### src/rtl/gb_host_arb.sv
// Two-requester round-robin arbiter sharing one ghostbus host port.
// One transaction in flight: accept in IDLE, strobe in ISSUE, optional WAIT for read data, respond in RESP.
module gb_host_arb #(
  parameter int AW     = 24,
  parameter int DW     = 32,
  parameter int RD_LAT = 1
) (
  input  logic          clk,
  input  logic          rst_n,
  input  logic          r0_valid,
  output logic          r0_ready,
  input  logic          r0_we,
  input  logic [AW-1:0] r0_addr,
  input  logic [DW-1:0] r0_wdata,
  output logic          r0_rsp,
  output logic [DW-1:0] r0_rdata,
  input  logic          r1_valid,
  output logic          r1_ready,
  input  logic          r1_we,
  input  logic [AW-1:0] r1_addr,
  input  logic [DW-1:0] r1_wdata,
  output logic          r1_rsp,
  output logic [DW-1:0] r1_rdata,
  output logic [AW-1:0] gb_addr,
  output logic [DW-1:0] gb_wdata,
  output logic          gb_we,
  output logic          gb_re,
  input  logic [DW-1:0] gb_rdata
);
  typedef enum logic [1:0] {IDLE, ISSUE, WAIT, RESP} state_t;
  typedef struct packed {
    logic          we;
    logic [AW-1:0] addr;
    logic [DW-1:0] wdata;
  } req_t;

  localparam logic [3:0] WAIT_INIT = 4'(RD_LAT - 1);

  req_t   [1:0]         req;
  logic   [1:0]         vld, sel;
  state_t               state_q, state_d;
  logic                 last_q, last_d;
  req_t                 cur_q, cur_d;
  logic   [3:0]         cnt_q, cnt_d;
  logic                 gb_we_q, gb_we_d, gb_re_q, gb_re_d;
  logic   [1:0]         rsp_q, rsp_d;
  logic   [1:0][DW-1:0] rdata_q, rdata_d;

  assign req[0] = {r0_we, r0_addr, r0_wdata};
  assign req[1] = {r1_we, r1_addr, r1_wdata};
  assign vld    = {r1_valid, r0_valid};

  // On a tie the requester that did not win last time gets the grant.
  assign sel[0] = vld[0] & (~vld[1] | last_q);
  assign sel[1] = vld[1] & (~vld[0] | ~last_q);

  // Ready is gated by reset so nothing looks accepted while the block is held.
  assign {r1_ready, r0_ready} = (rst_n && state_q == IDLE) ? sel : 2'b00;

  always_comb begin
    state_d = state_q;
    last_d  = last_q;
    cur_d   = cur_q;
    cnt_d   = cnt_q;
    gb_we_d = 1'b0;
    gb_re_d = 1'b0;
    rsp_d   = '0;
    rdata_d = '0;
    case (state_q)
      IDLE: begin
        if (|sel) begin
          last_d  = sel[1];
          cur_d   = req[sel[1]];
          gb_we_d = req[sel[1]].we;
          gb_re_d = ~req[sel[1]].we;
          state_d = ISSUE;
        end
      end
      ISSUE: begin
        if (cur_q.we) begin
          rsp_d[last_q] = 1'b1;
          state_d       = RESP;
        end else begin
          cnt_d   = WAIT_INIT;
          state_d = WAIT;
        end
      end
      WAIT: begin
        // Counter hits zero exactly RD_LAT cycles after the read strobe cycle.
        if (cnt_q == 4'd0) begin
          rsp_d[last_q]   = 1'b1;
          rdata_d[last_q] = gb_rdata;
          state_d         = RESP;
        end else begin
          cnt_d = cnt_q - 4'd1;
        end
      end
      RESP:    state_d = IDLE;
      default: state_d = IDLE;
    endcase
  end

  always_ff @(posedge clk or negedge rst_n) begin
    if (!rst_n) begin
      state_q <= IDLE;
      last_q  <= 1'b1;
      cur_q   <= '0;
      cnt_q   <= '0;
      gb_we_q <= 1'b0;
      gb_re_q <= 1'b0;
      rsp_q   <= '0;
      rdata_q <= '0;
    end else begin
      state_q <= state_d;
      last_q  <= last_d;
      cur_q   <= cur_d;
      cnt_q   <= cnt_d;
      gb_we_q <= gb_we_d;
      gb_re_q <= gb_re_d;
      rsp_q   <= rsp_d;
      rdata_q <= rdata_d;
    end
  end

  assign gb_addr  = cur_q.addr;
  assign gb_wdata = cur_q.wdata;
  assign gb_we    = gb_we_q;
  assign gb_re    = gb_re_q;
  assign r0_rsp   = rsp_q[0];
  assign r1_rsp   = rsp_q[1];
  assign r0_rdata = rdata_q[0];
  assign r1_rdata = rdata_q[1];

endmodule

### config.mk
export PLATFORM = asap7
export DESIGN_NAME = gb_host_arb
export DESIGN_NICKNAME = d
export VERILOG_FILES = /design/src/rtl/gb_host_arb.sv
export SDC_FILE = /design/constraint.sdc
export NUM_CORES = 1
export LEC_CHECK = 0
export CAP_MARGIN = 20
export CORE_ASPECT_RATIO = 0.9
export CORE_MARGIN = 1.2
export CORE_UTILIZATION = 60
export CORNER = BC
export DETAILED_ROUTE_END_ITERATION = 16
export DONT_BUFFER_PORTS = 1
export PLACE_DENSITY_LB_ADDON = 0.1
export SYNTH_ARGS = -nofsm -noshare
export SYNTH_HDL_FRONTEND = slang
export SYNTH_SLANG_ARGS = --single-unit
### constraint.sdc
# times in ps, capacitances in fF
create_clock -name clk -period 190 [get_ports clk]
set_input_delay 28.5 -clock clk [delete_from_list [all_inputs] [get_ports clk]]
set_output_delay 28.5 -clock clk [all_outputs]
set_load 1 [all_outputs]
==> key figures, run 1 <==
Worst setup path
  – Crit path arrival time: ~160 ps
  – Reg2Reg Setup Slack: 1 ps
  – Cells along the critical path: BUFx3 -> AND2x4 -> AND4x1
  – Worst setup SP type: register
  – Crit path max fanout: 3
  – Worst setup EP type: output pin
  – Reg2reg start: cnt_q[1]
  – Crit Path Class: register to output pin
  – R2r endpoint: r1_rdata[30]
  – Critical Path Max Stage Delay: about 43 ps
  – WP data required: 162 ps
  – CP startpoint: state_q[1]
  – Slowest-stage cell, CP: DFFASRHQNx1
  – Worst setup path endpoint: r0_ready
  – R2R depth: 5

Placed design
  – Final GP Congestion: about 0.57
  – IO Port Bufs: 0
  – Detail Placement HPWL: 1370 um

Yosys
  – Post-synth top area share: 55.3%
  – Avg Inst Size Synth: 0.144 sq um
  – Synth area leader: DFFASRHQNx1
  – Top FF cell, synth: DFFASRHQNx1
  – Synth top cells by count: 135 x INVx1, 132 x DFFASRHQNx1, 125 x AND2x2
  – Synth cell types: 26
  – Most frequent cell after synthesis: INVx1
  – Post-synth ARST share: 100%
  – Synthesized area: 90.6 sq um
  – Syn Inst Count: about 630
  – Sequential share of the synthesized area: 55.3%
  – Synth top area cells: DFFASRHQNx1 55%, AND2x2 12%, OA22x2 9.0%, INVx1 6.5%, BUFx2 6.0%
  – Synth Register Bits: 132
  – Ys Warns: 1

Floorplan
  – Starting Density: 61.9%
  – Die Y: 14.1 um
  – Row Count: 42
  – Total die area: 216 sq um
  – Die width: roughly 15 um
  – CORE AREA: 146 sq um
  – Io pins: 276

GRT
  – Overall Global Routing Usage: 11.8%
  – Congestion Overflow GR: 0
  – Number of global-route vias before repair: 6,223
  – GRT Max-Usage Layer: M3
  – M3 GRT Util: between 20% and 30%
  – First-pass GRT wire length: 3180 um
  – M4 Usage GRT: 7.00%
  – GR Layer Usage M2: 22.1%
  – Largest net degree at the start of global routing: around 110

Detailed routing
  – DRT Pass-1 Iters: 4
  – Post-route DRC violation count: 0
  – Antenna violation net count after detailed routing: 0
  – Drt wl/cell: 2.14 um
  – Routed vias/inst: 6.44
  – Routed vias: 7,507
  – Drt total wl: 2490 um
  – Iteration-0 DRC Markers: 263

CTS
  – CTS sink cnt: 132
  – Clock latency on the worst-skew pair: 63 ps
  – CTS Buf Count: 17
  – Clock Tree Buf Depth: 2
  – CTS root buffer: BUFx4
  – TritonCTS clock tree: built
  – H-tree levels: 4
  – Clock-pin transition on the worst setup and hold timing paths: 12 ps

Pwr
  – Total power per unit cell area: 35,300 nW/um^2
  – Maximum vdd ir drop: roughly 0.015 V
  – LEAKAGE: 60.8 nW

Timing
  – Slew HR: 5.48%
  – FMAX: 5.30 GHz
  – # setup viols final: 0
  – Final Skew: 4.66 ps
  – Final min period: 189 ps
  – Worst-margin pin slew: 302 ps
  – Hold Fails Final Rpt: 1
  – Hold Slack: -0.709 ps
  – Fin. max-slew vios: 0
  – Fin Setup TNS: 0 ps
  – Crit share post-route: 99.4%
  – RSZ-0062 raised after global routing: true

Run status
  – Violated checks: negative hold slack
  – Status: finished, violations left

Finish
  – Antenna Cells: 0
  – Layout cell share with drive strength beyond 1: a little under three fifths
  – Fin nets: roughly 1,200
  – Area Overhead vs Synth: 39.4%

Worst hold path
  – Hold Path Class: primary input to register

Flow run
  – Max cap viols: 0
[cells in the final DEF (no fill, tap or decap), types with 3 or more instances in the layout]
master,synthesis,layout
TIEHIx1,1,132
BUFx10,0,19
AND2x2,125,124
BUFx6f,2,6
INVx1,135,134
BUFx12,0,3
AND3x1,3,3
BUFx3,11,13
OA22x2,56,56
BUFx2,75,356
AND4x1,4,4
DFFASRHQNx1,132,132
INVx5,0,6
INVx3,0,3
OA21x2,3,3
AO21x1,60,60
[metal layers]
layer  routed length [um]  part of all wire, %
M4                    396                   16
M3                   1260                   51
M7                      0                    0
M6                      0                    0
M2                    657                   26
M5                    179                  7.2
[registers in the layout, summed over array words and instances, names as in the netlist]
| register | flops |
|---|---|
| gb_addr | 24 |
| rsp_q | 2 |
| cur_q | 1 |
| state_q | 2 |
| gb_wdata | 32 |
| r0_rdata | 32 |
| r1_rdata | 32 |
| gb_we | 1 |
| gb_re | 1 |
| last_q | 1 |
| cnt_q | 4 |
[through the flow]
stage / setup slack, ps / util (%) / total power, mW / instances / cell area, sq um
after floorplan: 20.4 / - / 3.07 / 759 / 96.3
after global placement: 23.3 / 64.0 / 2.97 / 768 / 93.6
after detailed placement: 21.1 / 64.0 / 3.00 / 768 / 93.6
after CTS: -0.0898 / 76.3 / 4.29 / 970 / 112
after global routing: -3.17 / 86.2 / 4.57 / 1165 / 126
final: 1.15 / 86.2 / 4.45 / 1165 / 126
[power breakdown]
group | internal [mW] | switching [mW]
Combinational | 0.922 | 0.881
Sequential | 1.39 | 0.125
Clock | 0.665 | 0.468
[timing repair]
action / 4_1_cts / 5_1_grt
hold buffers: 162 / 195
setup endpoints to repair: 2 / 30
endpoints found under the hold margin: 257 / 58
pin swaps: 2 / 1
setup buffers: 8 / 0
[critical path, delay by kind of cell, from the launching register on]
family / cells / cell delay (ps)
flops: 1 / 43
simple gates: 2 / 39
buf+inv: 1 / 16
[worst min-delay path by stage]
stage / startpoint / endpoint / slack (ps) / depth (start not counted)
floorplan: rst_n / last_q / 3 / 0
global placement: rst_n / gb_addr[4] / 19 / 0
detailed placement: rst_n / gb_wdata[10] / 19 / 0
CTS: r1_addr[10] / gb_addr[10] / -19 / 2
global route: r1_wdata[29] / gb_wdata[29] / -4 / 3
finish: r1_wdata[29] / gb_wdata[29] / -0.7 / 3
[cell type report]
| type | count | area, sq um |
|---|---|---|
| Sequential cell | 132 | 50.0 |
| Timing Repair Buffer | 379 | 28.8 |
| Multi-Input combinational cell | 271 | 27.8 |
| Fill cell | 488 | 20.1 |
| Inverter | 135 | 5.92 |
| Tie cell | 132 | 5.77 |
| Clock buffer | 21 | 4.24 |
| Tap cell | 84 | 2.45 |
| Clock inverter | 11 | 1.24 |
[kinds of logic after synthesis]
group,synth area share [%]
AO/OA/AOI/OAI,16.8
flip-flops,55.3
buffers and inverters,14.1
other,0.0483
XOR/XNOR,0.177
AND/OR/NAND/NOR,13.7
Note: power is estimated with default switching activity, not from simulation.
==> run 2: changes to the inputs <==
- clock period: 190 -> 200 ps (I/O delays scaled with it)
==> key figures, run 2 (synthesized netlist as in run 1, its figures left out) <==
Finish
  – Antenna Cells: 0 (unchanged)
  – Most frequent cells in the layout: 357 x BUFx2, 135 x INVx1, 132 x DFFASRHQNx1, 132 x TIEHIx1, 125 x AND2x2
  – Layout cell share with drive strength beyond 1: 55.3% (-0.30 points)
  – Fin nets: 1,213 (-0.41%)
  – Area Overhead vs Synth: 38.1%
  – Multi-input gate area: 27.7 sq um (-0.21%)
  – Final Instance Area: 125 sq um (-0.88%)
  – Fillers: 524 (+7.4%)
  – Reg area: 50.0 sq um (unchanged)
  – Most common cell after layout, fill and taps aside: BUFx2

CTS
  – CTS sink cnt: 132 (unchanged)
  – H-tree levels: 4 (unchanged)
  – CTS root buffer: BUFx4
  – Clock Tree Buf Depth: 2 (unchanged)
  – Clock latency on the worst-skew pair: 61 ps (about the same)
  – CTS Buf Count: 17 (unchanged)
  – TritonCTS clock tree: built
  – Clock-pin transition on the worst setup and hold timing paths: 12 ps (about the same)

Worst setup path
  – Crit path max fanout: 36 (+33)
  – Worst setup SP type: register
  – CP bufs+invs: 4 (+3)
  – Cells along the critical path: BUFx3 -> OAI21x1 -> BUFx3 -> AOI211x1 -> BUFx2 -> AOI21x1 -> BUFx2
  – Reg2Reg Setup Slack: -2 ps (-3 ps)
  – Largest delay share family, worst path: buffers and inverters
  – Slowest-stage cell, CP: DFFASRHQNx1
  – Crit Path Class: register to register
  – Crit path arrival time: 251 ps (+91 ps)
  – Worst setup EP type: register
  – WP data required: 249 ps (+88 ps)
  – Critical Path Max Stage Delay: 43 ps (about the same)

Worst hold path
  – Hold Path Class: primary input to register

Timing
  – Fin Setup TNS: -2.00 ps (-2.00 ps)
  – Hold Fails Final Rpt: 7 (+6)
  – Slew HR: -4.05% (-9.5 points)
  – Setup WS post-layout: -1.84 ps (-2.99 ps)
  – Worst-margin pin slew: 333 ps (+30.5 ps)
  – Fin. max-slew vios: 57 (+57)
  – Final Skew: 3.21 ps (-1.45 ps)
  – # setup viols final: 2 (+2)
  – FMAX: 4.95 GHz
  – Crit share post-route: 101%
  – Hold Slack: -2.64 ps (-1.93 ps)
  – Final min period: 202 ps

Floorplan
  – Die width: 15.3 um (unchanged)
  – Total die area: 216 sq um (unchanged)
  – Io pins: 276 (unchanged)
  – Starting Density: 61.9% (unchanged)
  – CORE AREA: 146 sq um (unchanged)
  – Die Y: 14.1 um (unchanged)
  – Row Count: 42 (unchanged)

GRT
  – Congestion Overflow GR: 0 (unchanged)
  – Largest net degree at the start of global routing: 127 (+14%)
  – Overall Global Routing Usage: 11.8% (about the same)
  – First-pass GRT wire length: 3170 um (about the same)
  – Number of global-route vias before repair: 6,224 (+0.016%)

Detailed routing
  – Iteration-0 DRC Markers: 281 (+6.8%)
  – Drt total wl: 2420 um (-3.1%)
  – Antenna violation net count after detailed routing: 0 (unchanged)
  – Routed vias/inst: 6.33 (-1.8%)
  – Post-route DRC violation count: 0 (unchanged)
  – Drt wl/cell: 2.08 um (-2.7%)
  – Routed vias: 7,341 (-2.2%)
  – DRT Pass-1 Iters: 4 (unchanged)

Pwr
  – Total power per unit cell area: 35,500 nW/um^2 (+0.57%)
  – LEAKAGE: 60.1 nW (-1.1%)
  – Maximum vdd ir drop: 0.0142 V (-3.3%)
  – Total power draw: 4.44 mW (-0.31%)

Flow run
  – Max cap viols: 0 (unchanged)

Placed design
  – Post-Place Cell Area: 93.7 sq um (about the same)
  – Detail Placement HPWL: 1400 um (+2.2%)
  – IO Port Bufs: 0 (unchanged)
  – Final GP Congestion: 0.567 (-0.67%)

Run status
  – Status: finished, violations left
  – Violated checks: negative hold slack, max-slew violations, negative setup slack
==> run 2: layout make-up <==
class,instances,area share [%]
clock buffer,20,3.00
inverter,135,4.72
tie,132,4.62
tap,84,1.96
timing repair buffer,374,22.5
multi-input combinational,271,22.2
sequential,132,40.0
clock inverter,12,1.08
==> run 2: worst register-to-register path, stage delays in order, from the launching register on <==
cell and delay, ps:
DFFASRHQNx1 43, BUFx3 18, OAI21x1 11, BUFx3 33
AOI211x1 39, BUFx2 21, AOI21x1 9, BUFx2 15
==> run 2: repair_timing <==
| item | CTS | global route |
|---|---|---|
| hold buffers | 162 | 194 |
| setup buffers | 2 | 1 |
| endpoints found under the hold margin | 257 | 59 |
| endpoints found under the setup margin | 2 | 18 |
| pin swaps | 1 | 0 |
==> run 2: routing by layer <==
| metal | track usage, % | share of wire [%] | wire, um |
|---|---|---|---|
| M3 | 22.4 | 48 | 1170 |
| M4 | 6.83 | 17 | 402 |
| M2 | 22.5 | 27 | 658 |
| M7 | 0 | 0 | 0 |
| M6 | 0 | 0 | 0 |
| M5 | 7.14 | 7.6 | 183 |
==> run 2: final timing paths <==
check	start	to	cells after the start
max	last_q	cur_q[56]	7
min	r1_addr[11]	gb_addr[11]	3
max reg2reg	last_q	cur_q[56]	7
min reg2reg	cnt_q[3]	cnt_q[3]	1
max in group asynchronous	rst_n	r0_rdata[13]	4
min in group asynchronous	rst_n	gb_wdata[12]	4
==> run 2: stage by stage <==
stage | setup slack [ps] | utilization (%) | std cells
after floorplan | 30.4 | - | 759
after global placement | 23.2 | 64.0 | 769
after detailed placement | 19.9 | 64.0 | 769
after CTS | 3.67 | 75.8 | 965
after global routing | -5.02 | 85.5 | 1160
final | -1.84 | 85.5 | 1160
==> run 2: where the power goes <==
| group | total [mW] | switching [mW] | internal [mW] |
|---|---|---|---|
| combinational | 1.98 | 0.906 | 1.08 |
| clock | 1.01 | 0.450 | 0.559 |
| sequential | 1.44 | 0.123 | 1.32 |
==> run 3: changes to the inputs <==
- CTS_BUF_LIST: unset -> BUFx8_ASAP7_75t_R BUFx16f_ASAP7_75t_R
==> key figures, run 3 (synthesized netlist as in run 1, its figures left out) <==
Worst setup path
  – R2R depth: 7 (unchanged)
  – Worst setup EP type: register
  – Crit path arrival time: 242 ps (-9 ps)
  – Crit path max fanout: 36 (unchanged)
  – WP data required: 243 ps (-6 ps)
  – Slowest-stage cell, CP: DFFASRHQNx1
  – Worst setup SP type: register
  – Largest delay share family, worst path: buffers and inverters
  – CP Depth: 7 (unchanged)
  – Crit Path Class: register to register
  – CP bufs+invs: 4 (unchanged)
  – Critical Path Max Stage Delay: 43 ps (about the same)
  – Reg2Reg Setup Slack: 0.8 ps (+3 ps)
  – Cells along the critical path: BUFx3 -> OAI21x1 -> BUFx3 -> AND2x2 -> BUFx2 -> OA22x2 -> BUFx2

CTS
  – H-tree levels: 4 (unchanged)
  – Clock Tree Buf Depth: 2 (unchanged)
  – CTS Buf Count: 17 (unchanged)
  – TritonCTS clock tree: built
  – Clock-pin transition on the worst setup and hold timing paths: 10 ps (-2 ps)
  – CTS sink cnt: 132 (unchanged)
  – Clock latency on the worst-skew pair: 58 ps (-3 ps)
  – CTS root buffer: BUFx8

Detailed routing
  – Routed vias/inst: 6.30 (-0.47%)
  – Antenna violation net count after detailed routing: 0 (unchanged)
  – Drt wl/cell: 2.07 um (-0.56%)
  – DRT Pass-1 Iters: 4 (unchanged)
  – Drt total wl: 2280 um (-5.8%)
  – Iteration-0 DRC Markers: 172 (-39%)
  – Post-route DRC violation count: 0 (unchanged)
  – Routed vias: 6,922 (-5.7%)

GRT
  – Overall Global Routing Usage: 11.9% (+0.15 points)
  – First-pass GRT wire length: 3210 um (+1.0%)
  – Number of global-route vias before repair: 6,161 (-1.0%)
  – Largest net degree at the start of global routing: 133 (+4.7%)
  – Congestion Overflow GR: 0 (unchanged)

Floorplan
  – Total die area: 216 sq um (unchanged)
  – Starting Density: 61.9% (unchanged)
  – CORE AREA: 146 sq um (unchanged)
  – Io pins: 276 (unchanged)
  – Die width: 15.3 um (unchanged)
  – Row Count: 42 (unchanged)
  – Die Y: 14.1 um (unchanged)

Timing
  – Final min period: 199 ps (-2.63 ps)
  – Slew HR: 60.9% (+65 points)
  – Crit share post-route: 99.6% (-1.3 points)
  – # setup viols final: 0 (-2)
  – Hold Fails Final Rpt: 0 (-7)
  – Fin. max-slew vios: 0 (-100%)
  – Hold Slack: 1.21 ps (+3.85 ps)
  – FMAX: 5.02 GHz (+1.3%)
  – Final Skew: 4.14 ps (+0.925 ps)
  – Worst-margin pin slew: 125 ps (-208 ps)

Finish
  – Area Overhead vs Synth: 35.4%
  – Most common cell after layout, fill and taps aside: BUFx2
  – Reg area: 50.0 sq um (unchanged)
  – Most frequent cells in the layout: 293 x BUFx2, 136 x INVx1, 132 x DFFASRHQNx1, 132 x TIEHIx1, 125 x AND2x2
  – Antenna Cells: 0 (unchanged)
  – Multi-input gate area: 27.7 sq um (unchanged)
  – Fillers: 537 (+2.5%)
  – Fin nets: 1,152 (-5.0%)
  – Layout cell share with drive strength beyond 1: 52.5% (-2.8 points)
  – Final core utilization: 83.8% (-1.7 points)
  – Finished Layout Cells: 1,099 (-5.3%)

Pwr
  – Comb power frac: 41.2% (-3.5 points)
  – LEAKAGE: 59.6 nW (-0.85%)
  – Switching power: 1.50 mW (+1.6%)
  – Maximum vdd ir drop: 0.0168 V (+18%)
  – Internal: 3.17 mW (+7.3%)
  – Clock network power share: 28.0% (+5.2 points)
  – Switching share of power: 32.1% (-1.2 points)
  – Reg power frac: 30.8% (-1.7 points)
  – Total power per unit cell area: 38,100 nW/um^2 (+7.6%)

Placed design
  – Detail Placement HPWL: 1400 um (unchanged)
  – Post-placement cell count: 769 (unchanged)
  – IO Port Bufs: 0 (unchanged)
  – Final GP Congestion: 0.567 (unchanged)

Run status
  – Status: finished clean

Worst hold path
  – Hold Path Depth: 3 (unchanged)
  – Hold Path Class: primary input to register

Flow run
  – Max cap viols: 0 (unchanged)
[run 3: changes by cell type in the layout (fill, tap and decap cells not counted)]
cell     before  now
BUFx10       16    0
BUFx12        1    0
BUFx16f       0   17
BUFx2       357  293
BUFx4         1    0
BUFx8         1    2
INVx1       135  136
INVx2         0    2
[run 3: what timing repair did]
item	in CTS	in global routing
setup endpoints to repair	1	27
hold endpoints to repair	257	76
setup buffers	1	2
hold buffers	162	132
cloned	0	0
pin swaps	1	0
[run 3: final timing paths]
path	to	start
min in group asynchronous	gb_wdata[9]	rst_n
max	gb_wdata[31]	last_q
min	gb_addr[11]	r1_addr[11]
max in group asynchronous	r1_rdata[29]	rst_n
max reg2reg	gb_wdata[31]	last_q
min reg2reg	cnt_q[3]	cnt_q[3]
[run 3: final cells by class]
class / count / share of cell area [%]
clock buffer: 17 / 4.33
clock inverter: 15 / 1.22
timing repair buffer: 313 / 19.5
tap: 84 / 2.00
sequential: 132 / 40.8
multi-input combinational: 271 / 22.6
inverter: 135 / 4.83
tie: 132 / 4.71
[run 3: power by group through the flow]
stage | Combinational, mW | Sequential, mW | Clock, mW
6_report | 1.93 | 1.44 | 1.31
3_3_place_gp | 1.38 | 1.45 | 0
5_1_grt | 2.00 | 1.45 | 1.35
2_1_floorplan | 1.48 | 1.44 | 0
3_5_place_dp | 1.40 | 1.46 | 0
4_1_cts | 1.58 | 1.44 | 1.32
[run 3: worst min-delay path, delay by kind of cell]
family,cells,cell delay [ps]
buf+inv,1,13
compound gates,2,29
[run 3: routing by layer]
metal	share of wire [%]	global-route usage [%]	wire, um
M2	29	23.2	650
M3	47	22.6	1080
M4	16	7.04	362
M5	8.1	6.78	184
M6	0	0	0
M7	0	0	0
[run 3: stage by stage]
stage	setup WS (ps)	area (sq um)	setup TNS (ps)	power, mW
2_1_floorplan	30.4	96.3	0	2.92
3_3_place_gp	23.2	93.7	0	2.83
3_5_place_dp	19.9	93.7	0	2.85
4_1_cts	0.906	112	0	4.33
5_1_grt	-0.533	123	-0.971	4.81
6_report	0.795	123	0	4.68
